This design was run with a modified .lib file in place of the original IHP SG13G2 PDK's. Gate delays, capacitances and power were changed (see the excerpt below), so these are not the results of the original IHP SG13G2. The PDK's .lef, .gds and wire RC files are unchanged.

`config.mk`:
```
export PLATFORM = ihp-sg13g2
export DESIGN_NAME = sat_accumulator
export DESIGN_NICKNAME = d
export VERILOG_FILES = /design/src/rtl/primitives_pkg.sv /design/src/rtl/sat_accumulator.sv
export SDC_FILE = /design/constraint.sdc
export NUM_CORES = 1
export LEC_CHECK = 0
export BUFFER_PORTS_ARGS = -buffer_cell sg13g2_buf_2
export CORE_UTILIZATION = 35
export DETAILED_ROUTE_END_ITERATION = 8
export LIB_FILES = /design/modified/sg13g2_stdcell_typ_1p20V_25C.lib
export PLACE_DENSITY_LB_ADDON = 0.05
export SLEW_MARGIN = 20
export SYNTH_ARGS = -nofsm -noshare
export SYNTH_HDL_FRONTEND = slang
export SYNTH_SLANG_ARGS = --single-unit
```
`constraint.sdc`:
```
create_clock -name clk -period 2.2 [get_ports clk]
set_clock_uncertainty 0.2 [all_clocks]
set_input_delay 0.33 -clock clk [delete_from_list [all_inputs] [get_ports clk]]
set_output_delay 0.33 -clock clk [all_outputs]
set_load 0.05 [all_outputs]
```
`src/rtl/primitives_pkg.sv`:
```
// Shared primitive data types used across the datapath blocks.
package primitives_pkg;

  typedef logic signed [15:0] slogic16_t;
  typedef logic [7:0]         ulogic8_t;

endpackage

```
`src/rtl/sat_accumulator.sv`:
```
// Frame accumulator: sums signed 16-bit beats with saturation and presents one
// registered result per frame (ended by in_last or MAX_BEATS) on a valid/ready port.
module sat_accumulator
  import primitives_pkg::*;
#(
  parameter int MAX_BEATS = 255
) (
  input  logic      clk,
  input  logic      rst_n,
  input  logic      in_valid,
  output logic      in_ready,
  input  slogic16_t in_data,
  input  logic      in_last,
  output logic      out_valid,
  input  logic      out_ready,
  output slogic16_t out_sum,
  output ulogic8_t  out_count,
  output logic      out_sat
);

  typedef enum logic [1:0] {
    IDLE  = 2'd0,
    ACCUM = 2'd1,
    HOLD  = 2'd2
  } state_e;

  localparam ulogic8_t MAX_CNT = ulogic8_t'(MAX_BEATS);

  state_e    state_q, state_d;
  slogic16_t acc_q, acc_d;
  ulogic8_t  cnt_q, cnt_d;
  logic      sat_q, sat_d;
  slogic16_t out_sum_q, out_sum_d;
  ulogic8_t  out_count_q, out_count_d;
  logic      out_sat_q, out_sat_d;
  logic      in_ready_q, in_ready_d;
  logic      out_valid_q, out_valid_d;

  logic              accept;
  logic              xfer;
  logic              frame_end;
  logic signed [16:0] sum_wide;
  slogic16_t         sum_clamped;
  logic              clamp;

  assign accept = in_valid & in_ready_q;
  assign xfer   = out_valid_q & out_ready;

  // One extra bit catches overflow: bits 16 and 15 disagree only when the
  // true sum is outside the 16-bit range.
  always_comb begin
    sum_wide    = {acc_q[15], acc_q} + {in_data[15], in_data};
    clamp       = sum_wide[16] ^ sum_wide[15];
    sum_clamped = sum_wide[15:0];
    if (clamp) begin
      sum_clamped = sum_wide[16] ? 16'sh8000 : 16'sh7fff;
    end
  end

  // NOTE: every always_comb output gets a default first so no path leaves a
  // variable unassigned, which would otherwise infer a latch.
  always_comb begin
    state_d     = state_q;
    acc_d       = acc_q;
    cnt_d       = cnt_q;
    sat_d       = sat_q;
    out_sum_d   = out_sum_q;
    out_count_d = out_count_q;
    out_sat_d   = out_sat_q;
    frame_end   = 1'b0;

    unique case (state_q)
      IDLE: begin
        if (accept) begin
          acc_d     = in_data;
          cnt_d     = 8'd1;
          sat_d     = 1'b0;
          frame_end = in_last | (MAX_CNT == 8'd1);
          state_d   = ACCUM;
        end
      end
      ACCUM: begin
        if (accept) begin
          acc_d     = sum_clamped;
          cnt_d     = cnt_q + 8'd1;
          sat_d     = sat_q | clamp;
          frame_end = in_last | ((cnt_q + 8'd1) == MAX_CNT);
        end
      end
      HOLD: begin
        if (xfer) begin
          state_d     = IDLE;
          acc_d       = '0;
          cnt_d       = '0;
          sat_d       = 1'b0;
          out_sum_d   = '0;
          out_count_d = '0;
          out_sat_d   = 1'b0;
        end
      end
      default: begin
        state_d = IDLE;
      end
    endcase

    // The result registers load on the same edge that accepts the ending beat.
    if (frame_end) begin
      state_d     = HOLD;
      out_sum_d   = acc_d;
      out_count_d = cnt_d;
      out_sat_d   = sat_d;
    end
  end

  // Handshake flags are registered from the next state so neither depends
  // combinationally on the opposite port.
  assign in_ready_d  = (state_d != HOLD);
  assign out_valid_d = (state_d == HOLD);

  // NOTE: sequential state uses non-blocking assignments so every register
  // samples the pre-edge values regardless of statement order.
  always_ff @(posedge clk or negedge rst_n) begin
    if (!rst_n) begin
      state_q     <= IDLE;
      acc_q       <= '0;
      cnt_q       <= '0;
      sat_q       <= 1'b0;
      out_sum_q   <= '0;
      out_count_q <= '0;
      out_sat_q   <= 1'b0;
      in_ready_q  <= 1'b0;
      out_valid_q <= 1'b0;
    end else begin
      state_q     <= state_d;
      acc_q       <= acc_d;
      cnt_q       <= cnt_d;
      sat_q       <= sat_d;
      out_sum_q   <= out_sum_d;
      out_count_q <= out_count_d;
      out_sat_q   <= out_sat_d;
      in_ready_q  <= in_ready_d;
      out_valid_q <= out_valid_d;
    end
  end

  assign in_ready  = in_ready_q;
  assign out_valid = out_valid_q;
  assign out_sum   = out_sum_q;
  assign out_count = out_count_q;
  assign out_sat   = out_sat_q;

endmodule

```
`ihp-sg13g2_excerpts/config.mk`:
```
# From ihp-sg13g2/config.mk (excerpt)
# The design's config.mk overrides what is set with ?=.
export DONT_USE_CELLS += \
sg13g2_lgcp_1 \
sg13g2_sighold \
sg13g2_slgcp_1 \
sg13g2_dfrbp_2
export MIN_ROUTING_LAYER    ?= Metal2
export MAX_ROUTING_LAYER    ?= Metal5
```
`ihp-sg13g2_excerpts/tech.lef`:
```
# From ihp-sg13g2/lef/sg13g2_tech.lef (excerpt)
LAYER Metal1
  TYPE ROUTING ;
  DIRECTION HORIZONTAL ;
  PITCH 0.42 ;
  WIDTH 0.16 ;
END Metal1
LAYER Metal2
  TYPE ROUTING ;
  DIRECTION VERTICAL ;
  PITCH 0.48 ;
  WIDTH 0.20 ;
END Metal2
LAYER Metal3
  TYPE ROUTING ;
  DIRECTION HORIZONTAL ;
  PITCH 0.42 ;
  WIDTH 0.20 ;
END Metal3
LAYER Metal4
  TYPE ROUTING ;
  DIRECTION VERTICAL ;
  PITCH 0.48 ;
  WIDTH 0.20 ;
END Metal4
LAYER Metal5
  TYPE ROUTING ;
  DIRECTION HORIZONTAL ;
  PITCH 0.42 ;
  WIDTH 0.20 ;
END Metal5
# From ihp-sg13g2/lef/sg13g2_stdcell.lef (excerpt)
SITE CoreSite
  CLASS CORE ;
  SIZE 0.48 BY 3.78 ;
END CoreSite
```
`ihp-sg13g2_excerpts/setRC.tcl`:
```
# From ihp-sg13g2/setRC.tcl (excerpt)
# kohm/um and pF/um, for estimates until the routed wires are extracted.
set_layer_rc -layer Metal2 -resistance 2.53519E-03 -capacitance 1.69121E-04
set_layer_rc -layer Metal3 -resistance 1.54329E-03 -capacitance 1.82832E-04
set_layer_rc -layer Metal4 -resistance 6.31424E-04 -capacitance 1.66454E-04
set_layer_rc -layer Metal5 -resistance 6.84051E-04 -capacitance 8.57431E-05
set_wire_rc -signal -resistance 2.07259E-03 -capacitance 1.73072E-04
set_wire_rc -clock -resistance 2.48603E-03 -capacitance 1.44812E-04
```
`ihp-sg13g2_excerpts/modified/cells.lib`:
```
/* Modified .lib (not the original IHP SG13G2 values) */
/* An excerpt, not the whole library; the values are the modified ones that the flow read. Cells:
   for some kinds of gate, the type with the most total area after synthesis of the first run. It
   also covers part of the worst setup path after synthesis of the first run. Delay tables are given
   for some arcs of that path, cut to the rows and columns near its slews and loads. Of an arc's
   conditions, only those that set its delay on the path are kept. The other tables are samples, cut
   to their first index points. Everything else is left out. */
/* /design/modified/sg13g2_stdcell_typ_1p20V_25C.lib (modified) */
library (sg13g2_stdcell_typ_1p20V_25C) {
  delay_model : table_lookup;
  capacitive_load_unit (1,pf);
  leakage_power_unit : "1pW";
  time_unit : "1ns";
  voltage_unit : "1V";
  nom_voltage : 1.2;
  power_lut_template (POWER_7x7ds1) {
    variable_1 : input_transition_time;
    variable_2 : total_output_net_capacitance;
  }
  lu_table_template (TIMING_DELAY_7x7ds1) {
    variable_1 : input_net_transition;
    variable_2 : total_output_net_capacitance;
  }
  power_lut_template (passive_POWER_7x1ds1) {
    variable_1 : input_transition_time;
  }
  cell (sg13g2_a21oi_1) {
    area : 9.072;
    cell_leakage_power : 186.598;
    pin (Y) {
      direction : "output";
      function : "!((A1*A2)+B1)";
    }
    pin (A1) {
      direction : "input";
      capacitance : 0.00373726;
    }
    pin (A2) {
      direction : "input";
      capacitance : 0.00378137;
    }
    pin (B1) {
      direction : "input";
      capacitance : 0.00356908;
    }
  }
  cell (sg13g2_a221oi_1) {
    area : 14.5152;
    pin (Y) {
      direction : "output";
      function : "!((A1*A2)+(B1*B2)+C1)";
      timing () {
        related_pin : "B2";
        timing_sense : negative_unate;
        timing_type : combinational;
        when : "(A1 * !A2 * B1 * !C1)";
        cell_rise (TIMING_DELAY_7x7ds1) {
          index_1 ("0.0966, 0.174, 0.3294");
          index_2 ("0.001, 0.0234");
          values ( \
            "0.0858482, 0.212682", \
            "0.0992181, 0.229535", \
            "0.119737, 0.262073" \
          );
        }
      }
    }
    pin (A1) {
      direction : "input";
      capacitance : 0.00367852;
    }
    pin (A2) {
      direction : "input";
      capacitance : 0.00372306;
    }
    pin (B1) {
      direction : "input";
      capacitance : 0.00362642;
    }
    pin (B2) {
      direction : "input";
      capacitance : 0.00374553;
    }
    pin (C1) {
      direction : "input";
      capacitance : 0.00354132;
    }
  }
  cell (sg13g2_and3_1) {
    area : 12.7008;
    cell_leakage_power : 137.862;
    pin (X) {
      direction : "output";
      function : "(A*B*C)";
      timing () {
        related_pin : "A";
        timing_sense : positive_unate;
        timing_type : combinational;
        cell_rise (TIMING_DELAY_7x7ds1) {
          index_1 ("0.0186, 0.0966, 0.174");
          index_2 ("0.001, 0.0234, 0.039");
          values ( \
            "0.0845064, 0.155578, 0.196903", \
            "0.114398, 0.185949, 0.227545", \
            "0.136158, 0.209152, 0.250768" \
          );
        }
      }
    }
    pin (A) {
      direction : "input";
      capacitance : 0.00266251;
    }
    pin (B) {
      direction : "input";
      capacitance : 0.00264013;
    }
    pin (C) {
      direction : "input";
      capacitance : 0.0026486;
    }
  }
  cell (sg13g2_buf_1) {
    area : 7.2576;
    cell_leakage_power : 210.705;
    pin (X) {
      direction : "output";
      function : "A";
    }
    pin (A) {
      direction : "input";
      capacitance : 0.00278397;
    }
  }
  cell (sg13g2_buf_8) {
    area : 23.5872;
    pin (X) {
      direction : "output";
      function : "A";
      timing () {
        related_pin : "A";
        timing_sense : positive_unate;
        timing_type : combinational;
        cell_rise (TIMING_DELAY_7x7ds1) {
          index_1 ("0.0186, 0.0966");
          index_2 ("0.001, 0.1872");
          values ( \
            "0.0368745, 0.0849493", \
            "0.0618278, 0.110679" \
          );
        }
      }
    }
    pin (A) {
      direction : "input";
      capacitance : 0.0105359;
    }
  }
  cell (sg13g2_dfrbpq_1) {
    area : 48.9888;
    cell_leakage_power : 510.516;
    pin (Q) {
      direction : "output";
      function : "IQ";
      timing () {
        related_pin : "CLK";
        timing_sense : non_unate;
        timing_type : rising_edge;
        cell_rise (TIMING_DELAY_7x7ds1) {
          index_1 ("0.0186, 0.0966, 0.174");
          index_2 ("0.001, 0.0234, 0.039");
          values ( \
            "0.114108, 0.161736, 0.193357", \
            "0.141535, 0.189582, 0.221288", \
            "0.160273, 0.208232, 0.23993" \
          );
        }
      }
    }
    pin (CLK) {
      direction : "input";
      capacitance : 0.00243732;
      internal_power () {
        rise_power (passive_POWER_7x1ds1) {
          index_1 ("0.0186, 0.0966");
          values ( \
            "0.00784323, 0.00756895" \
          );
        }
      }
    }
    pin (D) {
      direction : "input";
      capacitance : 0.00124927;
    }
    pin (RESET_B) {
      direction : "input";
      capacitance : 0.00447626;
    }
    ff (IQ,IQN) {
      clear : "RESET_B'";
      clocked_on : "CLK";
      next_state : "D";
    }
  }
  cell (sg13g2_inv_1) {
    area : 5.4432;
    cell_leakage_power : 61.1131;
    pin (Y) {
      direction : "output";
      function : "!(A)";
      timing () {
        related_pin : "A";
        timing_sense : negative_unate;
        timing_type : combinational;
        cell_rise (TIMING_DELAY_7x7ds1) {
          index_1 ("0.0186, 0.0966, 0.174");
          index_2 ("0.001, 0.0234, 0.039");
          values ( \
            "0.0178913, 0.0738603, 0.111479", \
            "0.0346551, 0.11082, 0.149938", \
            "0.0430296, 0.140096, 0.183776" \
          );
        }
      }
    }
    pin (A) {
      direction : "input";
      capacitance : 0.0031542;
    }
  }
  cell (sg13g2_mux2_1) {
    area : 18.144;
    cell_leakage_power : 401.533;
    pin (X) {
      direction : "output";
      function : "(!S*A0)+(S*A1)";
      timing () {
        related_pin : "A0";
        timing_sense : positive_unate;
        timing_type : combinational;
        cell_rise (TIMING_DELAY_7x7ds1) {
          index_1 ("0.0186, 0.0966");
          index_2 ("0.001, 0.0234, 0.039");
          values ( \
            "0.0458799, 0.0868911, 0.112669", \
            "0.0665036, 0.107708, 0.133542" \
          );
        }
      }
    }
    pin (A0) {
      direction : "input";
      capacitance : 0.00258591;
    }
    pin (A1) {
      direction : "input";
      capacitance : 0.00268269;
    }
    pin (S) {
      direction : "input";
      capacitance : 0.00469679;
    }
  }
  cell (sg13g2_nand2_1) {
    area : 7.2576;
    cell_leakage_power : 145.43;
    pin (Y) {
      direction : "output";
      function : "!(A*B)";
      internal_power () {
        related_pin : "B";
        rise_power (POWER_7x7ds1) {
          index_1 ("0.0186, 0.0966, 0.174");
          index_2 ("0.001, 0.0234");
          values ( \
            "0.00234014, 0.00251714", \
            "0.00215713, 0.00235383", \
            "0.0022967, 0.00227985" \
          );
        }
      }
    }
    pin (A) {
      direction : "input";
      capacitance : 0.00343426;
    }
    pin (B) {
      direction : "input";
      capacitance : 0.00354396;
    }
  }
  cell (sg13g2_nand4_1) {
    area : 10.8864;
    pin (Y) {
      direction : "output";
      function : "!(A*B*C*D)";
      timing () {
        related_pin : "A";
        timing_sense : negative_unate;
        timing_type : combinational;
        cell_fall (TIMING_DELAY_7x7ds1) {
          index_1 ("0.0186, 0.0966, 0.174");
          index_2 ("0.001, 0.0234, 0.039");
          values ( \
            "0.0525708, 0.217313, 0.330018", \
            "0.0766211, 0.247941, 0.361068", \
            "0.0935668, 0.278525, 0.392364" \
          );
        }
      }
    }
    pin (A) {
      direction : "input";
      capacitance : 0.00341653;
    }
    pin (B) {
      direction : "input";
      capacitance : 0.0035823;
    }
    pin (C) {
      direction : "input";
      capacitance : 0.00360459;
    }
    pin (D) {
      direction : "input";
      capacitance : 0.00356921;
    }
  }
  cell (sg13g2_nor2_1) {
    area : 7.2576;
    cell_leakage_power : 144.287;
    pin (Y) {
      direction : "output";
      function : "!(A+B)";
    }
    pin (A) {
      direction : "input";
      capacitance : 0.00301027;
    }
    pin (B) {
      direction : "input";
      capacitance : 0.00288987;
    }
  }
  cell (sg13g2_nor4_1) {
    area : 10.8864;
    pin (Y) {
      direction : "output";
      function : "!(A+B+C+D)";
      timing () {
        related_pin : "D";
        timing_sense : negative_unate;
        timing_type : combinational;
        cell_rise (TIMING_DELAY_7x7ds1) {
          index_1 ("0.0186, 0.0966");
          index_2 ("0.001, 0.0234");
          values ( \
            "0.072708, 0.347498", \
            "0.0976552, 0.373483" \
          );
        }
      }
    }
    pin (A) {
      direction : "input";
      capacitance : 0.00295688;
    }
    pin (B) {
      direction : "input";
      capacitance : 0.00297297;
    }
    pin (C) {
      direction : "input";
      capacitance : 0.00294261;
    }
    pin (D) {
      direction : "input";
      capacitance : 0.00280426;
    }
  }
  cell (sg13g2_o21ai_1) {
    area : 9.072;
    cell_leakage_power : 138.038;
    pin (Y) {
      direction : "output";
      function : "!((A1+A2)*B1)";
      timing () {
        related_pin : "A1";
        timing_sense : negative_unate;
        timing_type : combinational;
        cell_rise (TIMING_DELAY_7x7ds1) {
          index_1 ("0.0186, 0.0966, 0.174");
          index_2 ("0.001, 0.0234, 0.039");
          values ( \
            "0.0461206, 0.154303, 0.228379", \
            "0.0657903, 0.176662, 0.250934", \
            "0.07858, 0.195798, 0.270341" \
          );
        }
      }
      internal_power () {
        related_pin : "B1";
        rise_power (POWER_7x7ds1) {
          index_1 ("0.0186, 0.0966");
          index_2 ("0.001, 0.0234, 0.039");
          values ( \
            "0.0017434, 0.00227209, 0.00226424", \
            "0.00158552, 0.00202911, 0.00206923" \
          );
        }
      }
    }
    pin (A1) {
      direction : "input";
      capacitance : 0.00441673;
    }
    pin (A2) {
      direction : "input";
      capacitance : 0.00437619;
    }
    pin (B1) {
      direction : "input";
      capacitance : 0.00420462;
    }
  }
  cell (sg13g2_or2_1) {
    area : 9.072;
    cell_leakage_power : 120.64;
    pin (X) {
      direction : "output";
      function : "(A+B)";
    }
    pin (A) {
      direction : "input";
      capacitance : 0.00222187;
    }
    pin (B) {
      direction : "input";
      capacitance : 0.00206741;
    }
  }
  cell (sg13g2_or2_2) {
    area : 10.8864;
    pin (X) {
      direction : "output";
      function : "(A+B)";
      timing () {
        related_pin : "B";
        timing_sense : positive_unate;
        timing_type : combinational;
        cell_fall (TIMING_DELAY_7x7ds1) {
          index_1 ("0.0186, 0.0966");
          index_2 ("0.001, 0.0468");
          values ( \
            "0.130219, 0.219773", \
            "0.169357, 0.25919" \
          );
        }
      }
    }
    pin (A) {
      direction : "input";
      capacitance : 0.00221048;
    }
    pin (B) {
      direction : "input";
      capacitance : 0.00205527;
    }
  }
  cell (sg13g2_xor2_1) {
    area : 14.5152;
    cell_leakage_power : 188.513;
    pin (X) {
      direction : "output";
      function : "(A^B)";
      timing () {
        related_pin : "A";
        timing_sense : non_unate;
        timing_type : combinational;
        cell_rise (TIMING_DELAY_7x7ds1) {
          index_1 ("0.0186, 0.0966, 0.174");
          index_2 ("0.001, 0.0234, 0.039");
          values ( \
            "0.0364102, 0.118214, 0.17424", \
            "0.0541506, 0.138736, 0.194945", \
            "0.065007, 0.156011, 0.21269" \
          );
        }
      }
    }
    pin (A) {
      direction : "input";
      capacitance : 0.00597508;
    }
    pin (B) {
      direction : "input";
      capacitance : 0.00534103;
    }
  }
}
```
# results with the modified .lib
# Yosys cells after proc, flatten, opt, wreduce, memory -nomap -nowiden

Cells that the tools add are included.

Reductions and logical operators: 4
Multiply operators: 0
Bitwise logic cells: 5
Div/mod/pow operators: 0
Magnitude comparators: 0
Muxes and demuxes: 30
Add/subtract/negate cells: 2
Equality and inequality tests: 5
Shifts and indexed selects: 0

Operators with widths:

| cell                                                                  | count |
|---|---|
| 16-bit two-way mux                                                    | 8 |
| 8-bit two-way mux                                                     | 6 |
| 16-bit one-hot mux with 3 select lines                                | 1 |
| 8-bit one-hot mux with 3 select lines                                 | 1 |
| 16-bit by 16-bit adder with 17-bit output                             | 1 |
| 8-bit by 1-bit adder with 8-bit output, second input constant         | 1 |
| 8-bit equality test, second input constant                            | 1 |
| 1-bit two-way mux                                                     | 8 |
| 2-bit two-way mux                                                     | 3 |
| 2-bit one-hot mux with 3 select lines                                 | 1 |
| 2-bit equality test, second input constant                            | 2 |
| 2-bit nonzero test                                                    | 2 |
| 1-bit one-hot mux with 3 select lines                                 | 1 |
| 1-bit bitwise AND                                                     | 2 |
| 2-bit by 1-bit equality test with 1-bit output, second input constant | 1 |
| 2-bit logical NOT                                                     | 1 |
| 2-bit != test, second input constant                                  | 1 |
| 1-bit bitwise OR                                                      | 2 |
| 1-bit one-hot mux with 2 select lines                                 | 1 |
| 2-bit AND reduction                                                   | 1 |
| 1-bit bitwise XOR                                                     | 1 |

Bits in read-only memories: 0
Bits in writable memories: 0
Output and inout bits: 27
Memories kept: 0
Bits in latches: 0
Logic and storage cells: 55
Bits of input ports: 21
Register bits: 54

# Longest topological paths before layout

Gate-level depths: netlist of the first run.

Word-level depth: 7
Gate-level depth with buffers: 13

# Worst setup path after synthesis of the first run

No wires, ideal clock.

Kind: input to register
Start: input in_data[9]
End: register out_sum_q[14], in the netlist out_sum[14]
Stages on the path: 11
Setup slack: 0.700 ns
Required time: 1.907 ns
Arrival: 1.207 ns
Path buffers: 4
Cells stage by stage: buf_8 > or2_1 > buf_2 > a21oi_1 > or2_2 > nor4_1 > a21o_2 > buf_8 > buf_16 > nand4_1 > a221oi_1

Cells in the longest elaborated chain, start to end: 6
Elaborated cells on any way between the ends: 7
Classes of those cells: add/sub (1); mux (5); bitwise (1)

Ends and longest elaborated chain:

| element                                                 | line                                         | text |
|---|---|---|
| start: declaration                                      | sat_accumulator.sv:12                        | `input slogic16_t in_data,` |
| 16-bit by 16-bit adder with 17-bit output (*)           | sat_accumulator.sv:52                        | `sum_wide = {acc_q[15], acc_q} + {in_data[15], in_data};` |
| 16-bit two-way mux or 1-bit bitwise XOR (tied branches) | sat_accumulator.sv:56, sat_accumulator.sv:53 |  |
| 16-bit two-way mux (*)                                  | sat_accumulator.sv:55                        | `if (clamp) begin` |
| 16-bit two-way mux (*)                                  | sat_accumulator.sv:83                        | `if (accept) begin` |
| 16-bit one-hot mux with 3 select lines (*)              | sat_accumulator.sv:72                        | `unique case (state_q)` |
| 16-bit two-way mux (*)                                  | sat_accumulator.sv:107                       | `if (frame_end) begin` |
| end signal: assignment                                  | sat_accumulator.sv:138                       | `out_sum_q <= out_sum_d;` |
| end: declaration                                        | sat_accumulator.sv:33                        | `slogic16_t out_sum_q, out_sum_d;` |

Mark *: on every way between the ends. The rest lies on a longest branch, timed or not.
A chain may end at the register's enable or synchronous reset.

# Worst setup path after layout of the first run

Start: input in_data[2]
End: register out_sum_q[6], in the netlist out_sum[6]

The elaborated chain is that of the path after synthesis.

# Use of the excerpt's cells after synthesis of the first run

Instances and area:

| cell                          | count | area (sq um) |
|---|---|---|
| dfrbpq_1                      | 53    | 2596.4 |
| o21ai_1                       | 44    | 399.2 |
| nand2_1                       | 50    | 362.9 |
| a21oi_1                       | 37    | 335.7 |
| a221oi_1                      | 16    | 232.2 |
| and3_1                        | 16    | 203.2 |
| xor2_1                        | 14    | 203.2 |
| nor2_1                        | 24    | 174.2 |
| or2_1                         | 14    | 127.0 |
| buf_1                         | 17    | 123.4 |
| inv_1                         | 18    | 98.0 |
| buf_8                         | 4     | 94.3 |
| nand4_1                       | 8     | 87.1 |
| mux2_1                        | 4     | 72.6 |
| nor4_1                        | 6     | 65.3 |
| or2_2                         | 1     | 10.9 |
| types not in the excerpt (22) | 141   | 1599.3 |
| total                         | 467   | 6784.9 |

# Slew, load and delay along the worst setup path after synthesis of the first run

No wires, ideal clock.

Kind: input to register
Input arrival: 0.3300 ns

Arc by arc:

| cell     | pins    | edge in and out | input transition (ns) | output load (pF) | cell delay (ns) | arrival at the output (ns) |
|---|---|---|---|---|---|---|
| buf_8    | A to X  | rise to rise    | 0.0000                | 0.0258           | 0.0373          | 0.3673 |
| or2_1    | A to X  | rise to rise    | 0.0168                | 0.0033           | 0.0709          | 0.4382 |
| buf_2    | A to X  | rise to rise    | 0.0279                | 0.0141           | 0.0532          | 0.4914 |
| a21oi_1  | B1 to Y | rise to fall    | 0.0269                | 0.0020           | 0.0170          | 0.5085 |
| or2_2    | B to X  | fall to fall    | 0.0251                | 0.0085           | 0.1481          | 0.6566 |
| nor4_1   | D to Y  | fall to rise    | 0.0470                | 0.0075           | 0.1611          | 0.8177 |
| a21o_2   | A2 to X | rise to rise    | 0.1914                | 0.0107           | 0.1077          | 0.9254 |
| buf_8    | A to X  | rise to rise    | 0.0272                | 0.0433           | 0.0506          | 0.9760 |
| buf_16   | A to X  | rise to rise    | 0.0232                | 0.0354           | 0.0429          | 1.0189 |
| nand4_1  | A to Y  | rise to fall    | 0.0152                | 0.0074           | 0.0988          | 1.1177 |
| a221oi_1 | B2 to Y | fall to rise    | 0.1098                | 0.0012           | 0.0895          | 1.2072 |

Arrival: 1.2072 ns
Required time: 1.9067 ns
Setup slack: 0.6996 ns

# results with the modified .lib
==> flow_summary_export.csv, run 1 <==
group,metric,value,unit
route,route.metal3.wl,7.305,mm
clocking,cts-hold-fix-buffers,0,
grt,largest_net_degree_at_the_start_of_global_routing,9,
route,wl,15.77,mm
critical_path,cp_data_required_time,2020,ps
clocking,clk_transition_reported_paths,20,ps
sta,timing_max_transition_violations_final,0,
critical_path,worst_setup_path_start_kind,"input pin",
critical_path,reg2regPathDepth,8,
critical_path,critical_path_peak_fanout,8,
critical_path,setup.worst_path.end_class,"register",
placement,gpl.final_weighted_congestion,0.4796,
clocking,cts_repair_resizes,0,
grt,first_global_vias,3767,
sta,tightestPinTransition,404.0,ps
pwr,ir_drop,3.308,mV
critical_path,worst_path_max_delay_cell,"sg13g2_or4_1",
sta,max_freq,590.9,MHz
pwr,p_leak,1306,nW
die,initial_utilization,35.95,%
route,starting_drc_count_in_detailed_routing,174,
logic_synthesis,netlist_area,6786,µm²
pwr,power_density,514.2,nW/µm²
grt,globalRouteOverflowTotal,0,
route,metal4_wirelength,171,µm
route,via_per_inst,6.655,
sta,hold_violations,0,
die,die-area,30360,µm²
logic_synthesis,mappedNetlistNets,488,
route,num_vias,3527,
critical_path,cpMostUsedCell,"sg13g2_a221oi_1",
grt,globalRouteTotalUtil,7.215,%
sta,fanout_violations,0,
grt,grt_antenna_before_repair,0,
critical_path,r2r_slack,520,ps
critical_path,crit_path_cell_trace,"buf_2 > nor3_2 > nand2b_2 > a221oi_1 > or4_1 > a21o_2 > buf_1 > nor4_1 > a221oi_1",
grt,grt_first_pass_wirelength,25.17,mm
final_layout,final_layout_size_suffix_gt1_share,13.21,%
logic_synthesis,postSynthCellCount,467,
logic_synthesis,netlist-cell-type-count,38,
route,route.detailed.wl_per_inst,29.76,µm
critical_path,worst_r2r_start,"cnt_q[2]$_DFF_PN0_",
logic_synthesis,post-synth-top-area-fraction,38.27,%
route,drtAntennaViolNets,0,
clocking,clkSinkCount,53,
die,floorplan.rows,36,
logic_synthesis,synth.yosys.warnings,1,
clocking,tritoncts.num_buffers,9,
placement,place.detailed.instances,518,
clocking,maximum_clock_path_buffer_count,2,
logic_synthesis,synth-seq-area-share,38.27,%
final_layout,flow.area_growth_from_synthesis,7.888,%
min_path,timing.hold.worst.class,"register to register",
clocking,tritoncts,"built",
sta,fin_crit_sh,76.92,%
sta,report.final.setup_viol,0,
logic_synthesis,ys.flop_type,"sg13g2_dfrbpq_1",
die,die_w,174.2,µm
die,n_tap_cell,0,
clocking,clk_latency,120,ps
final_layout,finish.net_count,550,
placement,portBuffers,47,
final_layout,fill_cells,1270,
min_path,worst_hold_path.endpoint,"out_count[3]$_DFFE_PN0P_",
die,design.core.area,18880,µm²
critical_path,timing.critical_path.slowest_cell_delay,360,ps
logic_synthesis,yosysTopAreaCell,"sg13g2_dfrbpq_1",
logic_synthesis,avg_cell_area_syn,14.53,µm²
clocking,post-cts-setup-buffer-count,0,
min_path,min-delay-start,"out_count[3]$_DFFE_PN0P_",
sta,rsz0062_at_grt,"no",
status,outcome,"finished clean",
route,drt-pass1-iter-count,4,
logic_synthesis,synth_top_cells_by_area,"sg13g2_dfrbpq_1 38%, sg13g2_o21ai_1 5.9%, sg13g2_nand2_1 5.3%",
die,floorplan.die.height,174.2,µm
final_layout,layoutNonFillerInstCount,530,
sta,headroom_to_the_max_slew_limit,83.89,%
clocking,ctsRootBufferMaster,"sg13g2_buf_8",
route,metal2_wl,8.297,mm
sta,finalCriticalPeriod,1692,ps
die,ioPinCount,48,
final_layout,antenna-diode-count,0,
sta,setup_total_negative_slack,0,ps
min_path,hold_depth,2,
clocking,cts_max_level,3,
critical_path,critical_path_arrival,1520,ps
job,number_of_violations_of_the_max_capacitance_limit,0,
route,remaining_drc_errors,0,
logic_synthesis,ys_ff_latch,53,
critical_path,path_class,"input pin to register",
critical_path,reg2reg_to,"out_count[1]$_DFFE_PN0P_",
placement,dp_wirelength,12.52,mm
## metal layers
layer   up-vias  global-route usage [%]  share of wire, %
Metal2     1651                   17.73                53
Metal3       38                   11.79                46
Metal4        0                       0               1.1
Metal1     1838                       -                 -
Metal5        -                       0                 0
## power by group
group / switching (W) / internal, W
logic: 0.00112 / 0.000599
registers: 0.000233 / 0.00124
clock network: 0.000241 / 0.000331
total: 0.00160 / 0.00217
## registers in the layout, indices dropped and copies added (netlist names)
| register | count |
|---|---|
| in_ready | 1 |
| out_sum | 16 |
| out_count | 8 |
| sat_q | 1 |
| out_valid | 1 |
| cnt_q | 8 |
| acc_q | 16 |
| state_q | 1 |
| out_sat | 1 |
## synth_stat cells, types with 3 or more instances
| cell | count |
|---|---|
| sg13g2_buf_1 | 17 |
| sg13g2_buf_2 | 13 |
| sg13g2_inv_1 | 18 |
| sg13g2_and3_1 | 16 |
| sg13g2_nand2b_1 | 3 |
| sg13g2_xor2_1 | 14 |
| sg13g2_or2_1 | 14 |
| sg13g2_o21ai_1 | 44 |
| sg13g2_buf_8 | 4 |
| sg13g2_nor2_1 | 24 |
| sg13g2_a21o_1 | 20 |
| sg13g2_and2_1 | 11 |
| sg13g2_nand4_1 | 8 |
| sg13g2_xnor2_1 | 11 |
| sg13g2_dfrbpq_1 | 53 |
| sg13g2_nor2_2 | 3 |
| sg13g2_a21oi_1 | 37 |
| sg13g2_buf_4 | 4 |
| sg13g2_nor3_1 | 10 |
| sg13g2_nand3_1 | 23 |
| sg13g2_mux2_1 | 4 |
| sg13g2_a22oi_1 | 26 |
| sg13g2_nand2_1 | 50 |
| sg13g2_nor4_1 | 6 |
| sg13g2_a221oi_1 | 16 |
## worst max-delay path, delay by kind of cell
kind                   cells  cell delay [ps]
AOI/OAI and AO/OA          3              270
buffers and inverters      2              170
and+or+nand+nor            4              730
## cells in the final DEF, fill, tap and decap left out, drive strengths merged, types with 16 or more instances in the layout
master  netlist  routed
a221oi       16      16
and3         16      16
o21ai        44      44
a22oi        26      26
a21o         22      22
inv          18      18
a21oi        39      39
nand3        23      23
buf          39     102
nor2         27      27
dfrbpq       53      53
nand2        51      51
## area by class of cell
cell class              count  area [µm²]  area share, %
multi-input cells         357        3652          49.89
flip-flops and latches     53        2596          35.46
repair buffers             90       740.3          10.11
clock buffers              12       234.1          3.197
inverters                  18       97.98          1.338
## worst max-delay path by stage
stage                             startpoint                       end  slack [ps]
after floorplan                   in_data[9]   out_sum[14]$_DFFE_PN0P_         700
after global placement            in_data[0]    out_sum[6]$_DFFE_PN0P_         410
after detailed placement          in_data[0]    out_sum[6]$_DFFE_PN0P_         400
after CTS                 cnt_q[2]$_DFF_PN0_  out_count[1]$_DFFE_PN0P_         490
after global routing      cnt_q[2]$_DFF_PN0_  out_count[1]$_DFFE_PN0P_         370
final                             in_data[2]    out_sum[6]$_DFFE_PN0P_         510
## per-stage QoR
step / hold WS [ps] / cell area [µm²] / setup WS [ps] / total power, W / utilization, %
2_1_floorplan: 12.81 / 6786 / 699.6 / 0.002792 / -
6_report: 16.60 / 7321 / 507.7 / 0.003765 / 38.78
3_5_place_dp: 14.34 / 7087 / 396.2 / 0.003200 / 37.54
4_1_cts: 18.22 / 7321 / 494.4 / 0.003787 / 38.78
3_3_place_gp: 12.78 / 7087 / 413.4 / 0.003195 / 37.54
5_1_grt: 31.62 / 7321 / 366.6 / 0.004026 / 38.78
## kinds of logic (layout without fill, tap and decap cells)
logic type             after synthesis  after routing  synth area share, %
flip-flops                          53             53                38.27
buffers and inverters               57            120                7.916
AND/OR/NAND/NOR                    181            181                24.39
XOR/XNOR                            25             25                5.348
AO/OA/AOI/OAI                      147            147                23.01
multiplexers                         4              4                1.070
No activity file was read; power rests on OpenSTA's default activity.
==> run 2: changes to the inputs <==
clock period = 1.7 ns   (was 2.2 ns; I/O delays follow)
# results with the modified .lib
==> flow_summary_export.csv, run 2 (synthesis results as in run 1) <==
group,metric,value,unit
final_layout,mostFrequentLayoutCells,"59 x sg13g2_buf_1, 53 x sg13g2_dfrbpq_1, 52 x sg13g2_buf_2, 50 x sg13g2_nand2_1, 44 x sg13g2_o21ai_1",
placement,gpl.final_weighted_congestion,0.4799,
job,number_of_violations_of_the_max_capacitance_limit,0,
sta,setup_total_negative_slack,0,ps
route,drt-pass1-iter-count,4,
sta,rsz0062_at_grt,"no",
sta,finalCriticalPeriod,1549,ps
clocking,clkSinkCount,53,
route,remaining_drc_errors,0,
min_path,timing.hold.worst.class,"register to register",
clocking,tritoncts.num_buffers,9,
final_layout,finalInstanceArea,7497,µm²
route,drtAntennaViolNets,0,
die,die-area,30360,µm²
die,ioPinCount,48,
clocking,clk_latency,120,ps
route,metal2_wl,7.951,mm
clocking,cts_max_level,3,
route,route.metal3.wl,7.459,mm
critical_path,critical_path_arrival,1380,ps
pwr,ir_drop,5.043,mV
clocking,post-cts-setup-buffer-count,0,
die,initial_utilization,35.95,%
placement,portBuffers,47,
route,starting_drc_count_in_detailed_routing,208,
critical_path,cp_data_required_time,1530,ps
critical_path,path_class,"input pin to register",
sta,fin_crit_sh,91.12,%
pwr,power_density,657.9,nW/µm²
pwr,p_leak,1302,nW
die,floorplan.rows,36,
grt,first_global_vias,3785,
route,route.detailed.wl_per_inst,28.50,µm
critical_path,worst_setup_path_start_kind,"input pin",
grt,grt_antenna_before_repair,0,
sta,headroom_to_the_max_slew_limit,88.93,%
sta,max_freq,645.6,MHz
die,n_tap_cell,0,
route,via_per_inst,6.562,
route,num_vias,3609,
grt,globalRouteOverflowTotal,0,
final_layout,final_common_cell,"sg13g2_buf_1",
sta,tightestPinTransition,277.5,ps
critical_path,r2r_slack,160,ps
placement,postPlaceCellArea,7263,µm²
sta,fanout_violations,0,
clocking,tritoncts,"built",
clocking,maximum_clock_path_buffer_count,2,
clocking,cts-hold-fix-buffers,0,
final_layout,final_layout_size_suffix_gt1_share,13.82,%
critical_path,setup.worst_path.end_class,"register",
die,design.core.area,18880,µm²
grt,largest_net_degree_at_the_start_of_global_routing,9,
final_layout,flow.area_growth_from_synthesis,10.48,%
clocking,clk_transition_reported_paths,20,ps
clocking,ctsRootBufferMaster,"sg13g2_buf_8",
clocking,cts_repair_resizes,0,
final_layout,antenna-diode-count,0,
sta,hold_violations,0,
grt,globalRouteTotalUtil,7.017,%
sta,report.final.setup_viol,0,
final_layout,finish.net_count,570,
die,floorplan.die.height,174.2,µm
sta,timing_max_transition_violations_final,0,
route,metal4_wirelength,264,µm
status,outcome,"finished clean",
placement,dp_wirelength,12.52,mm
die,die_w,174.2,µm
route,wl,15.68,mm
critical_path,critical_path_peak_fanout,7,
grt,grt_first_pass_wirelength,24.63,mm
## run 2: changes by cell type in the layout (fill, tap and decap cells not counted)
| cell | change |
|---|---|
| sg13g2_buf_2 | +4 |
| sg13g2_buf_1 | +14 |
| sg13g2_buf_8 | +1 |
| sg13g2_buf_4 | +1 |
## run 2: cell type report
cell class / instances / area [µm²]
fillers: 1235 / 11380
flip-flops and latches: 53 / 2596
clock buffers: 12 / 234.1
multi-input cells: 357 / 3652
inverters: 18 / 97.98
repair buffers: 110 / 916.3
## run 2: critical path, cell delays in order
cell and delay [ps]:
sg13g2_buf_2 60, sg13g2_or2_1 120, sg13g2_nand3_1 90, sg13g2_a221oi_1 120, sg13g2_or4_1 220, sg13g2_buf_1 90, sg13g2_nand4_1 140, sg13g2_a221oi_1 160
sg13g2_o21ai_1 70, sg13g2_a21o_1 70
## run 2: per-layer routing
metal / up-vias / global-route usage [%] / part of all wire [%]
Metal4: 0 / 0 / 1.7
Metal3: 38 / 11.85 / 48
Metal1: 1879 / - / -
Metal2: 1692 / 16.74 / 51
Metal5: - / 0 / 0
## run 2: path summary, 6_finish.rpt
| check | endpoint | from | cells after the start |
|---|---|---|---|
| worst min register to register | out_count[3]$_DFFE_PN0P_ | out_count[3]$_DFFE_PN0P_ | 2 |
| min in group asynchronous | out_sum[4]$_DFFE_PN0P_ | rst_n | 1 |
| worst max register to register | out_sum[15]$_DFFE_PN0P_ | acc_q[2]$_DFF_PN0_ | 9 |
| worst min-delay path | out_count[3]$_DFFE_PN0P_ | out_count[3]$_DFFE_PN0P_ | 2 |
| max in group asynchronous | acc_q[11]$_DFF_PN0_ | rst_n | 3 |
| worst max-delay path | out_sum[15]$_DFFE_PN0P_ | in_data[6] | 10 |
## run 2: power breakdown
group	switching (W)	internal (W)	total, W
sequential	0.000288	0.00160	0.00189
clock	0.000313	0.000428	0.000742
combinational	0.00147	0.000834	0.00230
## run 2: through the flow
stage	setup slack, ps	total power, W	hold slack (ps)	util, %	cells
final	151.0	0.004932	13.94	39.72	550
after global routing	19.06	0.005271	26.91	39.72	550
after CTS	160.2	0.004973	15.95	39.72	550
after detailed placement	35.48	0.004209	11.83	38.48	538
after global placement	55.33	0.004208	8.105	38.48	538
after floorplan	274.6	0.003613	12.81	-	467
==> run 3: changes to the inputs <==
CELL_PAD_IN_SITES_DETAIL_PLACEMENT = 2   (was unset)
CELL_PAD_IN_SITES_GLOBAL_PLACEMENT = 2   (was unset)
clock period = 1.9 ns   (was 1.7 ns; I/O delays follow)
# results with the modified .lib
==> flow_summary_export.csv, run 3 (synthesis results as in run 1) <==
group,metric,value,unit
status,outcome,"finished clean",
grt,metal4_usage,0,%
die,die-area,30360,µm²
route,starting_drc_count_in_detailed_routing,174,
grt,use_metal2,20.39,%
die,ioPinCount,48,
final_layout,fill_cells,1334,
route,drt-pass1-iter-count,4,
grt,globalRouteOverflowTotal,0,
route,num_vias,3656,
clocking,cts-hold-fix-buffers,0,
die,floorplan.rows,36,
grt,grt-busiest-layer,"Metal2",
sta,rsz0062_at_grt,"no",
clocking,maximum_clock_path_buffer_count,2,
grt,grt_first_pass_wirelength,27.30,mm
min_path,hold_depth,2,
placement,gpl.final_weighted_congestion,0.4740,
final_layout,flow.area_growth_from_synthesis,8.476,%
route,wl,17.37,mm
sta,hold_violations,0,
critical_path,worst_setup_path_start_kind,"input pin",
final_layout,multi_input_area,3652,µm²
critical_path,setup.worst_path.end_class,"register",
sta,headroom_to_the_max_slew_limit,81.54,%
critical_path,path_class,"input pin to register",
die,n_tap_cell,0,
final_layout,utilization,38.99,%
clocking,cts_max_level,3,
critical_path,cp_data_required_time,1720,ps
clocking,clk_transition_reported_paths,20,ps
critical_path,critical_path_peak_fanout,8,
placement,portBuffers,47,
grt,largest_net_degree_at_the_start_of_global_routing,9,
sta,fin_crit_sh,88.45,%
placement,postPlaceCellArea,7127,µm²
route,via_per_inst,6.846,
route,route.detailed.wl_per_inst,32.52,µm
pwr,p_leak,1289,nW
final_layout,finish.net_count,554,
sta,timing_max_transition_violations_final,0,
route,remaining_drc_errors,0,
grt,first_global_vias,3975,
sta,max_freq,595.1,MHz
critical_path,r2r_slack,260,ps
die,initial_utilization,35.95,%
critical_path,reg2reg_to,"out_sum[14]$_DFFE_PN0P_",
min_path,worst_hold_path.endpoint,"out_count[3]$_DFFE_PN0P_",
die,die_w,174.2,µm
die,floorplan.die.height,174.2,µm
final_layout,antenna-diode-count,0,
sta,report.final.setup_viol,0,
clocking,clkSinkCount,53,
route,drtAntennaViolNets,0,
sta,finalCriticalPeriod,1680,ps
clocking,post-cts-setup-buffer-count,0,
die,design.core.area,18880,µm²
critical_path,reg2regPathDepth,8,
clocking,clk_latency,120,ps
final_layout,final-seq-area,2596,µm²
clocking,tritoncts.num_buffers,9,
critical_path,critical_path_arrival,1500,ps
clocking,cts_repair_resizes,0,
job,number_of_violations_of_the_max_capacitance_limit,0,
min_path,timing.hold.worst.class,"register to register",
critical_path,worst_r2r_start,"acc_q[6]$_DFF_PN0_",
final_layout,finalInstanceArea,7361,µm²
sta,fanout_violations,0,
final_layout,mostFrequentLayoutCells,"53 x sg13g2_dfrbpq_1, 50 x sg13g2_nand2_1, 50 x sg13g2_buf_2, 46 x sg13g2_buf_1, 44 x sg13g2_o21ai_1",
grt,gr-usage-metal3,12.00,%
clocking,ctsRootBufferMaster,"sg13g2_buf_8",
placement,dp_wirelength,13.96,mm
sta,setup_total_negative_slack,0,ps
sta,tightestPinTransition,463.0,ps
pwr,power_density,599.3,nW/µm²
min_path,min-delay-start,"out_count[3]$_DFFE_PN0P_",
clocking,tritoncts,"built",
final_layout,final_layout_size_suffix_gt1_share,13.67,%
grt,grt_antenna_before_repair,0,
grt,globalRouteTotalUtil,7.849,%
pwr,ir_drop,9.070,mV
final_layout,final_common_cell,"sg13g2_dfrbpq_1",
run 3: per-layer routing:
metal / wire (µm) / vias up
Metal1: - / 1838
Metal2: 9306 / 1757
Metal3: 7737 / 61
Metal4: 323 / 0
Metal5: 0 / -
run 3: worst max-delay path by stage:
stage / start / endpoint / slack, ps / cells after the start
floorplan: in_data[9] / out_sum[14]$_DFFE_PN0P_ / 440 / 11
global route: in_data[5] / out_sum[14]$_DFFE_PN0P_ / 80 / 9
detailed placement: in_data[5] / out_sum[14]$_DFFE_PN0P_ / 110 / 9
finish: in_data[5] / out_sum[14]$_DFFE_PN0P_ / 220 / 9
global placement: in_data[5] / out_sum[14]$_DFFE_PN0P_ / 140 / 9
CTS: in_data[5] / out_sum[14]$_DFFE_PN0P_ / 240 / 9
run 3: metrics by stage:
| stage | total power (W) | cells | hold WS, ps | setup WS (ps) |
|---|---|---|---|---|
| 6_report | 0.004411 | 534 | 13.92 | 219.5 |
| 5_1_grt | 0.004719 | 534 | 30.04 | 75.27 |
| 4_1_cts | 0.004454 | 534 | 16.77 | 237.2 |
| 3_5_place_dp | 0.003775 | 522 | 12.77 | 110.0 |
| 3_3_place_gp | 0.003717 | 522 | 9.104 | 138.5 |
| 2_1_floorplan | 0.003233 | 467 | 12.81 | 444.6 |
run 3: worst max-delay path: stages:
cell and delay (ps):
sg13g2_buf_2 60, sg13g2_xor2_1 140, sg13g2_nand3_1 100, sg13g2_a221oi_1 130, sg13g2_or4_1 280, sg13g2_a21o_2 110, sg13g2_buf_1 120, sg13g2_nand4_1 170
sg13g2_a221oi_1 110
run 3: report_power, final:
group	switching (W)	internal [W]
Combinational	0.00133	0.000703
Clock	0.000272	0.000382
Sequential	0.000287	0.00143
run 3: layout make-up:
cell class | count | area share, %
multi-input cells | 357 | 49.62
clock buffers | 12 | 3.180
flip-flops and latches | 53 | 35.27
repair buffers | 94 | 10.60
inverters | 18 | 1.331
